`config.mk`:
```
export PLATFORM = ihp-sg13g2
export DESIGN_NAME = mem_bus_arbiter_flat
export DESIGN_NICKNAME = d
export VERILOG_FILES = /design/src/rtl/mem_bus_arbiter_if.sv /design/src/rtl/mem_bus_arbiter.sv /design/src/flat_wrapper.sv
export SDC_FILE = /design/constraint.sdc
export NUM_CORES = 1
export LEC_CHECK = 0
export BUFFER_PORTS_ARGS = -buffer_cell sg13g2_buf_2
export CAP_MARGIN = 20
export CELL_PAD_IN_SITES_DETAIL_PLACEMENT = 1
export CELL_PAD_IN_SITES_GLOBAL_PLACEMENT = 1
export CORE_UTILIZATION = 41
export CTS_BUF_LIST = sg13g2_buf_2 sg13g2_buf_4 sg13g2_buf_8
export CTS_CLUSTER_DIAMETER = 60
export DETAILED_ROUTE_END_ITERATION = 10
export PLACE_DENSITY_LB_ADDON = 0.1
export SKIP_CTS_REPAIR_TIMING = 1
export SLEW_MARGIN = 30
export SYNTH_ARGS = -nofsm -noshare
export SYNTH_HDL_FRONTEND = slang
export SYNTH_SLANG_ARGS = --single-unit
```
`constraint.sdc`:
```
create_clock -name clk -period 1.63 [get_ports clk]
set_input_delay 0.2445 -clock clk [delete_from_list [all_inputs] [get_ports clk]]
set_output_delay 0.2445 -clock clk [all_outputs]
set_load 0.005 [all_outputs]
```
`src/rtl/mem_bus_arbiter_if.sv`:
```
// Bus bundle between the cpu core ports, the main memory and mem_bus_arbiter.
//   fetch port : if_req, if_addr -> if_gnt, if_rvalid, if_rdata
//   data port  : d_req, d_we, d_addr, d_wdata -> d_gnt, d_rvalid, d_rdata
//   memory     : mem_addr, mem_en, mem_we, mem_wdata -> mem_data
// Modport slave is the arbiter's view; modport master is the core/memory view.
interface mem_bus_arbiter_if #(
  parameter int unsigned ADDR_W = 28
);
  logic              if_req;
  logic [ADDR_W-1:0] if_addr;
  logic              if_gnt;
  logic              if_rvalid;
  logic [31:0]       if_rdata;

  logic              d_req;
  logic              d_we;
  logic [ADDR_W-1:0] d_addr;
  logic [31:0]       d_wdata;
  logic              d_gnt;
  logic              d_rvalid;
  logic [31:0]       d_rdata;

  logic [31:0]       mem_addr;
  logic              mem_en;
  logic              mem_we;
  logic [31:0]       mem_wdata;
  logic [31:0]       mem_data;

  modport slave (
    input  if_req, if_addr, d_req, d_we, d_addr, d_wdata, mem_data,
    output if_gnt, if_rvalid, if_rdata, d_gnt, d_rvalid, d_rdata,
           mem_addr, mem_en, mem_we, mem_wdata
  );

  modport master (
    output if_req, if_addr, d_req, d_we, d_addr, d_wdata, mem_data,
    input  if_gnt, if_rvalid, if_rdata, d_gnt, d_rvalid, d_rdata,
           mem_addr, mem_en, mem_we, mem_wdata
  );
endinterface

```
`src/rtl/mem_bus_arbiter.sv`:
```
// Shares the single-ported main memory between the cpu fetch and data ports.
// One access in flight: accept in IDLE, drive memory for MEM_LATENCY cycles in
// WAIT, return data with a one-cycle rvalid in RESP. All outputs registered.
// Ports:
//   clk  - system clock
//   rst  - asynchronous active-low reset
//   bus  - mem_bus_arbiter_if.slave (requester handshakes + memory bus)
//   busy - high whenever the FSM is not in IDLE
// Optional macro ARB_ROUND_ROBIN_EN: on a tie, grant the port that did not win
// last time (last-grant resets to fetch). Undefined: data beats fetch.
module mem_bus_arbiter #(
  parameter int unsigned ADDR_W      = 28,
  parameter int unsigned MEM_LATENCY = 2
) (
  input  logic                   clk,
  input  logic                   rst,
  mem_bus_arbiter_if.slave       bus,
  output logic                   busy
);

  localparam int unsigned CNT_W = 4;
  localparam logic [CNT_W-1:0] LAT = CNT_W'(MEM_LATENCY);

  typedef enum logic [1:0] {
    IDLE = 2'd0,
    WAIT = 2'd1,
    RESP = 2'd2
  } state_t;

  state_t            state_q, state_d;
  logic [CNT_W-1:0]  cnt_q, cnt_d;
  logic              owner_q, owner_d;   // 1 = data port owns the access
  logic              we_q, we_d;
  logic [ADDR_W-1:0] addr_q, addr_d;
  logic [31:0]       wdata_q, wdata_d;
  logic [31:0]       if_rdata_q, if_rdata_d;
  logic [31:0]       d_rdata_q, d_rdata_d;
  logic              if_gnt_q, if_gnt_d;
  logic              d_gnt_q, d_gnt_d;
  logic              if_rvalid_q, if_rvalid_d;
  logic              d_rvalid_q, d_rvalid_d;
  logic              mem_en_q, mem_en_d;
  logic              mem_we_q, mem_we_d;
  logic              busy_q, busy_d;
  logic              pick;               // winner of the current arbitration
  logic              accept;
`ifdef ARB_ROUND_ROBIN_EN
  logic              last_q, last_d;     // 1 = data won the previous grant
`endif

  // State and registered outputs
  always_ff @(posedge clk or negedge rst) begin
    if (!rst) begin
      state_q     <= IDLE;
      cnt_q       <= '0;
      owner_q     <= 1'b0;
      we_q        <= 1'b0;
      addr_q      <= '0;
      wdata_q     <= '0;
      if_rdata_q  <= '0;
      d_rdata_q   <= '0;
      if_gnt_q    <= 1'b0;
      d_gnt_q     <= 1'b0;
      if_rvalid_q <= 1'b0;
      d_rvalid_q  <= 1'b0;
      mem_en_q    <= 1'b0;
      mem_we_q    <= 1'b0;
      busy_q      <= 1'b0;
`ifdef ARB_ROUND_ROBIN_EN
      last_q      <= 1'b0;
`endif
    end else begin
      state_q     <= state_d;
      cnt_q       <= cnt_d;
      owner_q     <= owner_d;
      we_q        <= we_d;
      addr_q      <= addr_d;
      wdata_q     <= wdata_d;
      if_rdata_q  <= if_rdata_d;
      d_rdata_q   <= d_rdata_d;
      if_gnt_q    <= if_gnt_d;
      d_gnt_q     <= d_gnt_d;
      if_rvalid_q <= if_rvalid_d;
      d_rvalid_q  <= d_rvalid_d;
      mem_en_q    <= mem_en_d;
      mem_we_q    <= mem_we_d;
      busy_q      <= busy_d;
`ifdef ARB_ROUND_ROBIN_EN
      last_q      <= last_d;
`endif
    end
  end

  // Arbitration between the two requesters
  always_comb begin
    pick = bus.d_req;
`ifdef ARB_ROUND_ROBIN_EN
    if (bus.d_req && bus.if_req) begin
      pick = ~last_q;
    end
`endif
  end

  // Next state and next values of the registered outputs
  always_comb begin
    state_d    = state_q;
    cnt_d      = cnt_q;
    owner_d    = owner_q;
    we_d       = we_q;
    addr_d     = addr_q;
    wdata_d    = wdata_q;
    if_rdata_d = if_rdata_q;
    d_rdata_d  = d_rdata_q;
`ifdef ARB_ROUND_ROBIN_EN
    last_d     = last_q;
`endif

    case (state_q)
      IDLE: begin
        if (bus.if_req || bus.d_req) begin
          state_d = WAIT;
          cnt_d   = CNT_W'(1);
          owner_d = pick;
          we_d    = pick & bus.d_we;
          addr_d  = pick ? bus.d_addr : bus.if_addr;
          wdata_d = pick ? bus.d_wdata : 32'd0;
`ifdef ARB_ROUND_ROBIN_EN
          last_d  = pick;
`endif
        end
      end
      WAIT: begin
        if (cnt_q == LAT) begin
          state_d = RESP;
          cnt_d   = '0;
          if (owner_q) begin
            d_rdata_d = we_q ? 32'd0 : bus.mem_data;
          end else begin
            if_rdata_d = bus.mem_data;
          end
        end else begin
          cnt_d = cnt_q + CNT_W'(1);
        end
      end
      RESP: begin
        state_d = IDLE;
      end
      default: begin
        state_d = IDLE;
      end
    endcase

    // Outputs describe the state being entered, so they flop alongside it
    accept      = (state_q == IDLE) && (state_d == WAIT);
    if_gnt_d    = accept & ~owner_d;
    d_gnt_d     = accept & owner_d;
    if_rvalid_d = (state_d == RESP) & ~owner_d;
    d_rvalid_d  = (state_d == RESP) & owner_d;
    mem_en_d    = (state_d == WAIT);
    mem_we_d    = (state_d == WAIT) & we_d;
    busy_d      = (state_d != IDLE);
  end

  assign bus.if_gnt    = if_gnt_q;
  assign bus.if_rvalid = if_rvalid_q;
  assign bus.if_rdata  = if_rdata_q;
  assign bus.d_gnt     = d_gnt_q;
  assign bus.d_rvalid  = d_rvalid_q;
  assign bus.d_rdata   = d_rdata_q;
  assign bus.mem_addr  = 32'(addr_q);
  assign bus.mem_en    = mem_en_q;
  assign bus.mem_we    = mem_we_q;
  assign bus.mem_wdata = wdata_q;
  assign busy          = busy_q;

endmodule

```
`src/flat_wrapper.sv`:
```
// flat-port wrapper written by rule: the top's interface ports become plain ports
module mem_bus_arbiter_flat 
#(
  parameter int unsigned ADDR_W      = 28,
  parameter int unsigned MEM_LATENCY = 2
)
  (clk, rst, busy, bus_if_req, bus_if_addr, bus_d_req, bus_d_we, bus_d_addr, bus_d_wdata, bus_mem_data, bus_if_gnt, bus_if_rvalid, bus_if_rdata, bus_d_gnt, bus_d_rvalid, bus_d_rdata, bus_mem_addr, bus_mem_en, bus_mem_we, bus_mem_wdata);
  mem_bus_arbiter_if #(.ADDR_W(ADDR_W)) bus_i ();
  input  logic clk;
  input  logic rst;
  output logic busy;
  input wire logic [$bits(bus_i.if_req)-1:0] bus_if_req;
  input wire logic [$bits(bus_i.if_addr)-1:0] bus_if_addr;
  input wire logic [$bits(bus_i.d_req)-1:0] bus_d_req;
  input wire logic [$bits(bus_i.d_we)-1:0] bus_d_we;
  input wire logic [$bits(bus_i.d_addr)-1:0] bus_d_addr;
  input wire logic [$bits(bus_i.d_wdata)-1:0] bus_d_wdata;
  input wire logic [$bits(bus_i.mem_data)-1:0] bus_mem_data;
  output wire logic [$bits(bus_i.if_gnt)-1:0] bus_if_gnt;
  output wire logic [$bits(bus_i.if_rvalid)-1:0] bus_if_rvalid;
  output wire logic [$bits(bus_i.if_rdata)-1:0] bus_if_rdata;
  output wire logic [$bits(bus_i.d_gnt)-1:0] bus_d_gnt;
  output wire logic [$bits(bus_i.d_rvalid)-1:0] bus_d_rvalid;
  output wire logic [$bits(bus_i.d_rdata)-1:0] bus_d_rdata;
  output wire logic [$bits(bus_i.mem_addr)-1:0] bus_mem_addr;
  output wire logic [$bits(bus_i.mem_en)-1:0] bus_mem_en;
  output wire logic [$bits(bus_i.mem_we)-1:0] bus_mem_we;
  output wire logic [$bits(bus_i.mem_wdata)-1:0] bus_mem_wdata;
  assign bus_i.if_req = bus_if_req;
  assign bus_i.if_addr = bus_if_addr;
  assign bus_i.d_req = bus_d_req;
  assign bus_i.d_we = bus_d_we;
  assign bus_i.d_addr = bus_d_addr;
  assign bus_i.d_wdata = bus_d_wdata;
  assign bus_i.mem_data = bus_mem_data;
  assign bus_if_gnt = bus_i.if_gnt;
  assign bus_if_rvalid = bus_i.if_rvalid;
  assign bus_if_rdata = bus_i.if_rdata;
  assign bus_d_gnt = bus_i.d_gnt;
  assign bus_d_rvalid = bus_i.d_rvalid;
  assign bus_d_rdata = bus_i.d_rdata;
  assign bus_mem_addr = bus_i.mem_addr;
  assign bus_mem_en = bus_i.mem_en;
  assign bus_mem_we = bus_i.mem_we;
  assign bus_mem_wdata = bus_i.mem_wdata;
  mem_bus_arbiter #(.ADDR_W(ADDR_W), .MEM_LATENCY(MEM_LATENCY)) u_core (.clk(clk), .rst(rst), .bus(bus_i), .busy(busy));
endmodule
```
==> results.ini, run 1 <==
[status]
status = finished with violations
violations = fanout limit

[global_route]
grt_max_degree = 17
grt_pass1_vias = 5283
use_metal3 = 0.159
grt.overflow.total = 0
use_metal4 = 0.000787
use_metal2 = 0.205
top_usage_layer = Metal2
antenna_found_initial = 0
grt_pass1_wl_um = 39600
grt.total_usage = 0.0902

[die]
start_util = 0.424
die_h_um = 198
core_um2 = 25800
row_count = 42
die_area_um2 = 39400
ioPinCount = 260
die_x_um = 198
num_tap_cells = 0

[timing]
rsz0062_at_grt = no
tns_ns = 0
setup_violations = 0
hold_viol_final = 0
post-route-period-util = 0.804
worst_pin_slew_ns = 0.252
final_max_slew_viol_count = 0
fin_crit_ns = 1.31
relSlewSlack = 0.900
max_freq_ghz = 0.763
drv_fanout = 1
worst_clock_skew_ns = 0.00562

[worst_setup_path]
cpMaxStageDelayCell = and4_1
crit_type = reg2reg
critPathCaptureType = register
path_delay_family = simple AND/OR/NAND/NOR gates
path_max_fanout = 8
path_cells = nor2b_2 -> and4_1 -> buf_1 -> mux2_1
slowest_delay_ns = 0.30
worst-r2r-cell-count = 4
worstPathRequired_ns = 1.80
start_kind = register
cp.depth = 4
arrival_ns = 1.49
critPathBufInv = 1

[pwr]
p_seq_frac = 0.526
switching_share = 0.221
p_int_mw = 10.8
ir_worst_vdd_mv = 13.0
power_density_nw_per_um2 = 956
p_switching_mw = 3.07
p_leak_nw = 740
combPwrFrac = 0.237
p_clk_frac = 0.237

[synthesis]
syn_inst = 469
ys_seq_elements = 138
yosys.area.top_type = dfrbpq_1
avgSynthCellArea_um2 = 23.3
ys_seq_area_frac = 0.618
yosys-top-cells-count = dfrbpq_1, mux2_1, inv_1, o21ai_1, nand3_1
synth.top_cell.area_share = 0.618
yosysWarnings = 1
ys_top_cells_by_area = dfrbpq_1, mux2_1, o21ai_1
yosysUniqueCellTypes = 26
netlist_area_um2 = 10900
post-synth-top-count-cell = dfrbpq_1
ys.flop_type = dfrbpq_1

[layout]
multiInputGateArea_um2 = 3440
fin_nets = 939
nFillCells = 1640
drive_gt1_frac = 0.388
final_cells = 822
regArea_um2 = 6760
antenna_cells = 0
syn_to_final_growth_pct = 32.8

[clock_network]
clkSinkCount = 138
clk_pin_slew_ns = 0.02
clockRootBuffer = buf_8
clk_latency_ns = 0.30
cts_buffers = 49
cts_tree = built
cts_max_path_buffers = 3
htreeDepth = 5

[detailed_routing]
vias = 4532
drt_iter0_markers = 176
dr.pass1.iters = 4
route.detailed.drc = 0
ant_nets = 0
via_per_inst = 5.51
wl_per_cell_um = 32.4
wl_um = 26600

[placed_design]
placed_cells = 763
portBuffers = 255
dp_hpwl_um = 21900
gp_congestion = 0.600

[hold_path]
min_delay_path_depth = 3
hold_path_class = in2reg

[flow_run]
maxCapViolations = 0

[final timing paths]
| kind | startpoint | to | slack, ns |
|---|---|---|---|
| max reg2reg | u_core.state_q[0] | u_core.bus.d_rdata[17] | 0.32 |
| max | u_core.state_q[0] | u_core.bus.d_rdata[17] | 0.32 |
| min in group asynchronous | rst | u_core.addr_q[8] | 0.31 |
| min reg2reg | u_core.bus.mem_wdata[6] | u_core.bus.mem_wdata[6] | 0.30 |
| max in group asynchronous | rst | u_core.bus.mem_wdata[11] | 0.87 |
| min | bus_d_wdata[10] | u_core.bus.mem_wdata[10] | 0.11 |
[worst min-delay path, delay by kind of cell]
kind                   cells  cell delay [ns]
buffers and inverters      1             0.06
AOI/OAI and AO/OA          1             0.04
and+or+nand+nor            1             0.04
[power groups by stage]
stage	combinational, mW	clock (mW)	sequential [mW]
3_5_place_dp	3.35	0	7.37
6_report	3.30	3.29	7.32
3_3_place_gp	3.26	0	7.34
4_1_cts	3.36	3.34	7.35
2_1_floorplan	1.73	0	7.21
5_1_grt	3.63	3.50	7.46
[final cells by class]
| class | count | area share |
|---|---|---|
| clock buffers | 49 | 0.0795 |
| clock inverters | 10 | 0.00374 |
| inverters | 36 | 0.0135 |
| multi-input cells | 256 | 0.237 |
| flip-flops and latches | 138 | 0.465 |
| tie cells | 4 | 0.00200 |
| repair buffers | 329 | 0.200 |
[cell families (layout without fill, tap and decap cells)]
family,after synthesis,in the layout,synth area share
AOI/OAI and AO/OA,42,42,0.0358
buffers and inverters,74,424,0.0675
and+or+nand+nor,93,93,0.0781
DFF,138,138,0.618
other,1,4,0.000663
muxes,121,121,0.201
[state kept, by name (all words and copies together), names as in the netlist, 2 cells and up]
name,flops
u_core.bus.mem_wdata,32
u_core.cnt_q,4
u_core.addr_q,28
u_core.bus.d_rdata,32
u_core.state_q,2
u_core.bus.if_rdata,32
[layout by cell type, fill, tap and decap left out]
cell type / instances
a21o_1: 2
a21oi_1: 2
a22oi_1: 2
and2_1: 1
and4_1: 2
buf_1: 60
buf_2: 266
buf_4: 2
buf_8: 50
dfrbpq_1: 138
inv_1: 46
mux2_1: 121
nand2_1: 4
nand2b_1: 2
nand3_1: 34
nand3b_1: 1
nand4_1: 3
nor2_1: 6
nor2b_1: 33
nor2b_2: 1
nor3_1: 1
o21ai_1: 36
or2_1: 4
or4_1: 1
tielo: 4
[routing by layer]
| metal | routed length [um] | vias up | share of wire |
|---|---|---|---|
| Metal2 | 13300 | 2099 | 0.50 |
| Metal3 | 13100 | 22 | 0.49 |
| Metal1 | - | 2411 | - |
| Metal4 | 185 | 0 | 0.0070 |
| Metal5 | 0 | - | 0 |
[stage by stage]
| step | power, mW | instance area, um2 | setup WS (ns) | hold WS, ns | util |
|---|---|---|---|---|---|
| after global routing | 14.6 | 14500 | 0.205 | 0.0877 | 0.563 |
| after CTS | 14.1 | 14500 | 0.296 | 0.0958 | 0.563 |
| after detailed placement | 10.7 | 13300 | 0.305 | 0.294 | 0.516 |
| final | 13.9 | 14500 | 0.320 | 0.114 | 0.563 |
| after floorplan | 8.94 | 11000 | 0.597 | 0.284 | - |
| after global placement | 10.6 | 13300 | 0.359 | 0.288 | 0.516 |
No activity file was read; power rests on OpenSTA's default activity.
==> run 2: changes to the inputs <==
--- a/config.mk
+++ b/config.mk
@@ -9,7 +9,7 @@
 export CAP_MARGIN = 20
 export CELL_PAD_IN_SITES_DETAIL_PLACEMENT = 1
 export CELL_PAD_IN_SITES_GLOBAL_PLACEMENT = 1
-export CORE_UTILIZATION = 41
+export CORE_UTILIZATION = 37
 export CTS_BUF_LIST = sg13g2_buf_2 sg13g2_buf_4 sg13g2_buf_8
 export CTS_CLUSTER_DIAMETER = 60
 export DETAILED_ROUTE_END_ITERATION = 10
==> constraint.sdc (replaced) <==
create_clock -name clk -period 1.1 [get_ports clk]
set_input_delay 0.165 -clock clk [delete_from_list [all_inputs] [get_ports clk]]
set_output_delay 0.165 -clock clk [all_outputs]
set_load 0.005 [all_outputs]
==> run 2 against run 1 <==
  * Critical path type unchanged
  * Cell count is 0.85% higher
  * Critical endpoint is now u_core.bus.d_rdata[1]
  * First-iteration DRC count fell by 4.0%
  * Count of clock-buffer cells in the layout unchanged
  * Die area is 8.9% higher
  * The run still ends with fanout limit unresolved
  * Core utilization decreased by 5.3 points
  * Design area increased by 2.1%
  * Combinational power is 54% higher
  * Largest cell class unchanged
  * Register-to-register slack got worse by 0.24 ns
==> results.ini, run 2 (synthesized netlist as in run 1, its figures left out) <==
[status]
status = finished with violations
violations = fanout limit

[die]
num_tap_cells = 0  ; unchanged
ioPinCount = 260  ; unchanged
start_util = 0.376  ; -0.0482
die_h_um = 207  ; +4.3%
die_x_um = 207  ; +4.3%
row_count = 45  ; +7.1%
core_um2 = 29100  ; +13%
die_area_um2 = 42900  ; +8.9%

[global_route]
grt.total_usage = 0.0812  ; -0.00906
grt.overflow.total = 0  ; unchanged
grt_max_degree = 17  ; unchanged
grt_pass1_wl_um = 39000  ; -1.6%
antenna_found_initial = 0  ; unchanged
grt_pass1_vias = 5434  ; +2.9%

[timing]
worst_pin_slew_ns = 0.243  ; -0.00882 ns
setup_violations = 0  ; unchanged
worst_clock_skew_ns = 0.00604  ; +0.000419 ns
hold_viol_final = 0  ; unchanged
layout_setup_ws_ns = 0.0840  ; -0.236 ns
final_max_slew_viol_count = 0  ; unchanged
relSlewSlack = 0.903  ; +0.00352
max_freq_ghz = 0.984  ; +29%
drv_fanout = 1  ; unchanged
post-route-period-util = 0.924  ; +0.120
fin_crit_ns = 1.02  ; -0.294 ns

[worst_setup_path]
path_cells = nor2b_2 -> and4_1 -> buf_8 -> buf_1 -> mux2_1
cpMaxStageDelayCell = dfrbpq_1
rrSetupSlack_ns = 0.08  ; -0.24 ns
rr_endpoint = u_core.bus.d_rdata[1]
start_kind = register
slowest_delay_ns = 0.20  ; -0.10 ns
rr_startpoint = u_core.state_q[0]
path_max_fanout = 8  ; unchanged
worstPathRequired_ns = 1.28  ; -0.52 ns
arrival_ns = 1.20  ; -0.29 ns
critPathCaptureType = register
crit_type = reg2reg
worst-r2r-cell-count = 5  ; +1

[clock_network]
cts_tree = built
clkSinkCount = 138  ; unchanged
clk_pin_slew_ns = 0.03  ; about the same
cts_max_path_buffers = 3  ; unchanged
cts_buffers = 49  ; unchanged
clockRootBuffer = buf_8
clk_latency_ns = 0.30  ; about the same
htreeDepth = 5  ; unchanged

[detailed_routing]
ant_nets = 0  ; unchanged
drt_iter0_markers = 169  ; -4.0%
vias = 4560  ; +0.62%
wl_per_cell_um = 31.8  ; -1.8%
route.detailed.drc = 0  ; unchanged
wl_um = 26300  ; -1.0%
dr.pass1.iters = 4  ; unchanged
via_per_inst = 5.50  ; -0.23%

[flow_run]
maxCapViolations = 0  ; unchanged

[placed_design]
portBuffers = 255  ; unchanged
gp_congestion = 0.594  ; -0.97%
dpl_worst_slack_ns = 0.0133  ; -0.292 ns
dp_hpwl_um = 21200  ; -3.1%

[pwr]
ir_worst_vdd_mv = 14.4  ; +11%
power_density_nw_per_um2 = 1400  ; +46%
p_leak_nw = 946  ; +28%

[layout]
fin_nets = 946  ; +0.75%
antenna_cells = 0  ; unchanged
final_core_util = 0.509  ; -0.0535
mostFrequentLayoutCell = buf_2
syn_to_final_growth_pct = 35.6
drive_gt1_frac = 0.419  ; +0.0305
final_cell_mix = buf_2, dfrbpq_1, mux2_1

[hold_path]
min_from = bus_d_wdata[10]
min_delay_path_depth = 3  ; unchanged
min_delay_worst_endpoint = u_core.bus.mem_wdata[10]
hold_path_class = in2reg

[run 2: critical path: cells and delay by family (launching register included)]
kind	cells	cell delay (ns)
mux	1	0.17
buf+inv	2	0.20
flops	1	0.20
simple gates	2	0.33
[run 2: layout make-up]
cell class                 count  area [um2]
clock buffer                  49        1160
clock inverter                10        54.4
fill                        1854       14300
inverter                      36         196
multi-input combinational    256        3450
sequential                   138        6760
tie                            4        29.0
timing repair buffer         336        3200
[run 2: metrics by stage]
stage          cell area (um2)  power [mW]  TNS [ns]  instances  hold slack, ns
6_report                 14800        20.8         0        829          0.0301
5_1_grt                  14800        21.8   -0.0142        829         0.00579
4_1_cts                  14800        20.9         0        828          0.0105
3_5_place_dp             13600        16.0         0        769           0.289
3_3_place_gp             13600        15.8         0        769           0.288
2_1_floorplan            11000        13.2         0        472           0.262
[run 2: worst max-delay path by stage]
stage                       from                       end  slack, ns  cells after the start
2_1_floorplan  u_core.state_q[0]    u_core.bus.d_rdata[10]       0.07                      6
3_3_place_gp           bus_d_req  u_core.bus.mem_wdata[28]       0.03                      6
3_5_place_dp           bus_d_req   u_core.bus.mem_wdata[7]       0.01                      6
4_1_cts          u_core.cnt_q[3]    u_core.bus.d_rdata[14]       0.01                      5
5_1_grt        u_core.state_q[0]   u_core.bus.if_rdata[19]     -0.006                      5
6_report       u_core.state_q[0]     u_core.bus.d_rdata[1]       0.08                      5
[run 2: where the power goes]
part	switching, mW	internal [mW]
clock network	1.60	3.28
registers	0.833	9.99
logic	2.11	2.95
[run 2: routing by layer]
layer	wire [um]	global-route usage	vias up
Metal1	-	-	2419
Metal2	13400	0.182	2128
Metal3	12900	0.145	13
Metal5	0	0	-
Metal4	43	0	0
==> run 3: changes to the inputs <==
--- a/config.mk
+++ b/config.mk
@@ -9,10 +9,11 @@
 export CAP_MARGIN = 20
 export CELL_PAD_IN_SITES_DETAIL_PLACEMENT = 1
 export CELL_PAD_IN_SITES_GLOBAL_PLACEMENT = 1
-export CORE_UTILIZATION = 37
+export CORE_UTILIZATION = 41
 export CTS_BUF_LIST = sg13g2_buf_2 sg13g2_buf_4 sg13g2_buf_8
 export CTS_CLUSTER_DIAMETER = 60
 export DETAILED_ROUTE_END_ITERATION = 10
+export MAX_ROUTING_LAYER = Metal4
 export PLACE_DENSITY_LB_ADDON = 0.1
 export SKIP_CTS_REPAIR_TIMING = 1
 export SLEW_MARGIN = 30
==> constraint.sdc (replaced) <==
create_clock -name clk -period 0.96 [get_ports clk]
set_input_delay 0.144 -clock clk [delete_from_list [all_inputs] [get_ports clk]]
set_output_delay 0.144 -clock clk [all_outputs]
set_load 0.005 [all_outputs]
==> run 3 against run 2 <==
  * The run ends with fanout limit, setup timing unresolved
  * Register-to-register slack got worse by 0.12 ns
  * Clock power grew 15%
  * Routed wire length grew 4.4%
  * Critical endpoint is now u_core.bus.d_rdata[10]
  * Worst hold slack got worse by 0.013 ns
  * Largest power group unchanged
  * Core utilization up 9.7 points
  * Die area decreased by 8.1%
  * Worst setup slack got worse by 0.12 ns
  * Global-route usage rose by 4.6 points
==> results.ini, run 3 (synthesized netlist as in run 1, its figures left out) <==
[status]
status = finished with violations
violations = fanout limit, setup timing

[worst_setup_path]
start_kind = register
path_delay_family = simple AND/OR/NAND/NOR gates
path_common_cell = buf_8
crit_type = reg2reg
path_cells = nor2b_2 -> and4_1 -> buf_8 -> buf_8 -> mux2_1
critPathBufInv = 2  ; unchanged
worstPathRequired_ns = 1.14  ; -0.14 ns
slowest_delay_ns = 0.22  ; +0.02 ns
critPathCaptureType = register
path_max_fanout = 8  ; unchanged
arrival_ns = 1.17  ; -0.03 ns
cpMaxStageDelayCell = dfrbpq_1

[clock_network]
clockRootBuffer = buf_8
cts_max_path_buffers = 3  ; unchanged
htreeDepth = 5  ; unchanged
clkSinkCount = 138  ; unchanged
clk_pin_slew_ns = 0.03  ; about the same
cts_tree = built
clk_latency_ns = 0.30  ; about the same
cts_buffers = 49  ; unchanged

[pwr]
power_density_nw_per_um2 = 1580  ; +13%
ir_worst_vdd_mv = 14.4  ; -0.32%
p_leak_nw = 702  ; -26%
power.total_mw = 24.7  ; +19%

[die]
die_area_um2 = 39400  ; -8.1%
row_count = 42  ; -6.7%
num_tap_cells = 0  ; unchanged
die_x_um = 198  ; -4.2%
core_um2 = 25800  ; -11%
start_util = 0.424  ; +0.0482
ioPinCount = 260  ; unchanged
die_h_um = 198  ; -4.2%

[timing]
relSlewSlack = 0.902  ; about the same
worst_clock_skew_ns = 0.00697  ; +0.000933 ns
tns_ns = -0.806  ; -0.806 ns
setup_violations = 62  ; +62
layout_setup_ws_ns = -0.0375  ; -0.121 ns
rsz0062_at_grt = yes
fin_crit_ns = 0.997  ; -0.0185 ns
post-route-period-util = 1.04  ; +0.115
drv_fanout = 1  ; unchanged
holdWs_ns = 0.0170  ; -0.0131 ns
final_max_slew_viol_count = 0  ; unchanged
max_freq_ghz = 1.00  ; +1.9%
worst_pin_slew_ns = 0.245  ; +0.00152 ns
hold_viol_final = 0  ; unchanged

[placed_design]
post_dp_cell_area_um2 = 13900  ; +2.3%
portBuffers = 255  ; unchanged
dpl_worst_slack_ns = -0.126  ; -0.139 ns
placed_cells = 775  ; +0.78%
gp_congestion = 0.751  ; +26%
dp_hpwl_um = 21800  ; +3.0%

[layout]
final_cell_mix = buf_2, dfrbpq_1, mux2_1
stdcell_area_um2 = 15700  ; +5.5%
antenna_cells = 0  ; unchanged
mostFrequentLayoutCell = buf_2
nFillCells = 1550  ; -16%
final_cells = 852  ; +2.8%
syn_to_final_growth_pct = 43.1
final_core_util = 0.606  ; +0.0972
drive_gt1_frac = 0.426  ; +0.00748
fin_nets = 969  ; +2.4%

[detailed_routing]
ant_nets = 0  ; unchanged
drt_iter0_markers = 145  ; -14%
vias = 4687  ; +2.8%
wl_um = 27500  ; +4.4%
dr.pass1.iters = 4  ; unchanged
wl_per_cell_um = 32.3  ; +1.6%
via_per_inst = 5.50  ; about the same
route.detailed.drc = 0  ; unchanged

[global_route]
grt.total_usage = 0.127  ; +0.0460
grt_pass1_wl_um = 40600  ; +4.2%
antenna_found_initial = 0  ; unchanged
grt_max_degree = 17  ; unchanged
grt_pass1_vias = 5434  ; unchanged
grt.overflow.total = 0  ; unchanged

[flow_run]
maxCapViolations = 0  ; unchanged

[hold_path]
hold_path_class = in2reg

[run 3: worst paths after layout]
kind / from / to / slack, ns / cells past startpoint
worst min register to register: u_core.bus.mem_wdata[6] / u_core.bus.mem_wdata[6] / 0.30 / 2
min in group asynchronous: rst / u_core.bus.mem_wdata[3] / 0.15 / 2
worst max register to register: u_core.state_q[1] / u_core.bus.d_rdata[10] / -0.04 / 5
worst min-delay path: bus_d_wdata[16] / u_core.bus.mem_wdata[16] / 0.02 / 3
max in group asynchronous: rst / u_core.addr_q[6] / 0.43 / 3
worst max-delay path: u_core.state_q[1] / u_core.bus.d_rdata[10] / -0.04 / 5
[run 3: layout make-up]
| cell class | count | area [um2] | area share |
|---|---|---|---|
| flip-flops and latches | 138 | 6760 | 0.432 |
| repair buffers | 359 | 4020 | 0.256 |
| multi-input cells | 256 | 3450 | 0.220 |
| clock buffers | 49 | 1160 | 0.0738 |
| inverters | 36 | 196 | 0.0125 |
| clock inverters | 10 | 54.4 | 0.00347 |
| tie cells | 4 | 29.0 | 0.00185 |
[run 3: routing by layer]
metal / up-vias / part of all wire / wire [um] / track usage
Metal3: 26 / 0.48 / 13200 / 0.157
Metal4: 0 / 0.0078 / 215 / 0.00157
Metal2: 2202 / 0.51 / 14100 / 0.214
Metal1: 2459 / - / - / -
Metal5: - / 0 / 0 / -
[run 3: worst min-delay path, stage by stage]
cell and delay, ns:
buf_2 0.06, nand3_1 0.04, o21ai_1 0.04
[run 3: power by group]
group	switching [mW]	internal (mW)	total, mW
combinational	2.66	4.10	6.76
clock	1.84	3.76	5.60
sequential	0.937	11.5	12.4
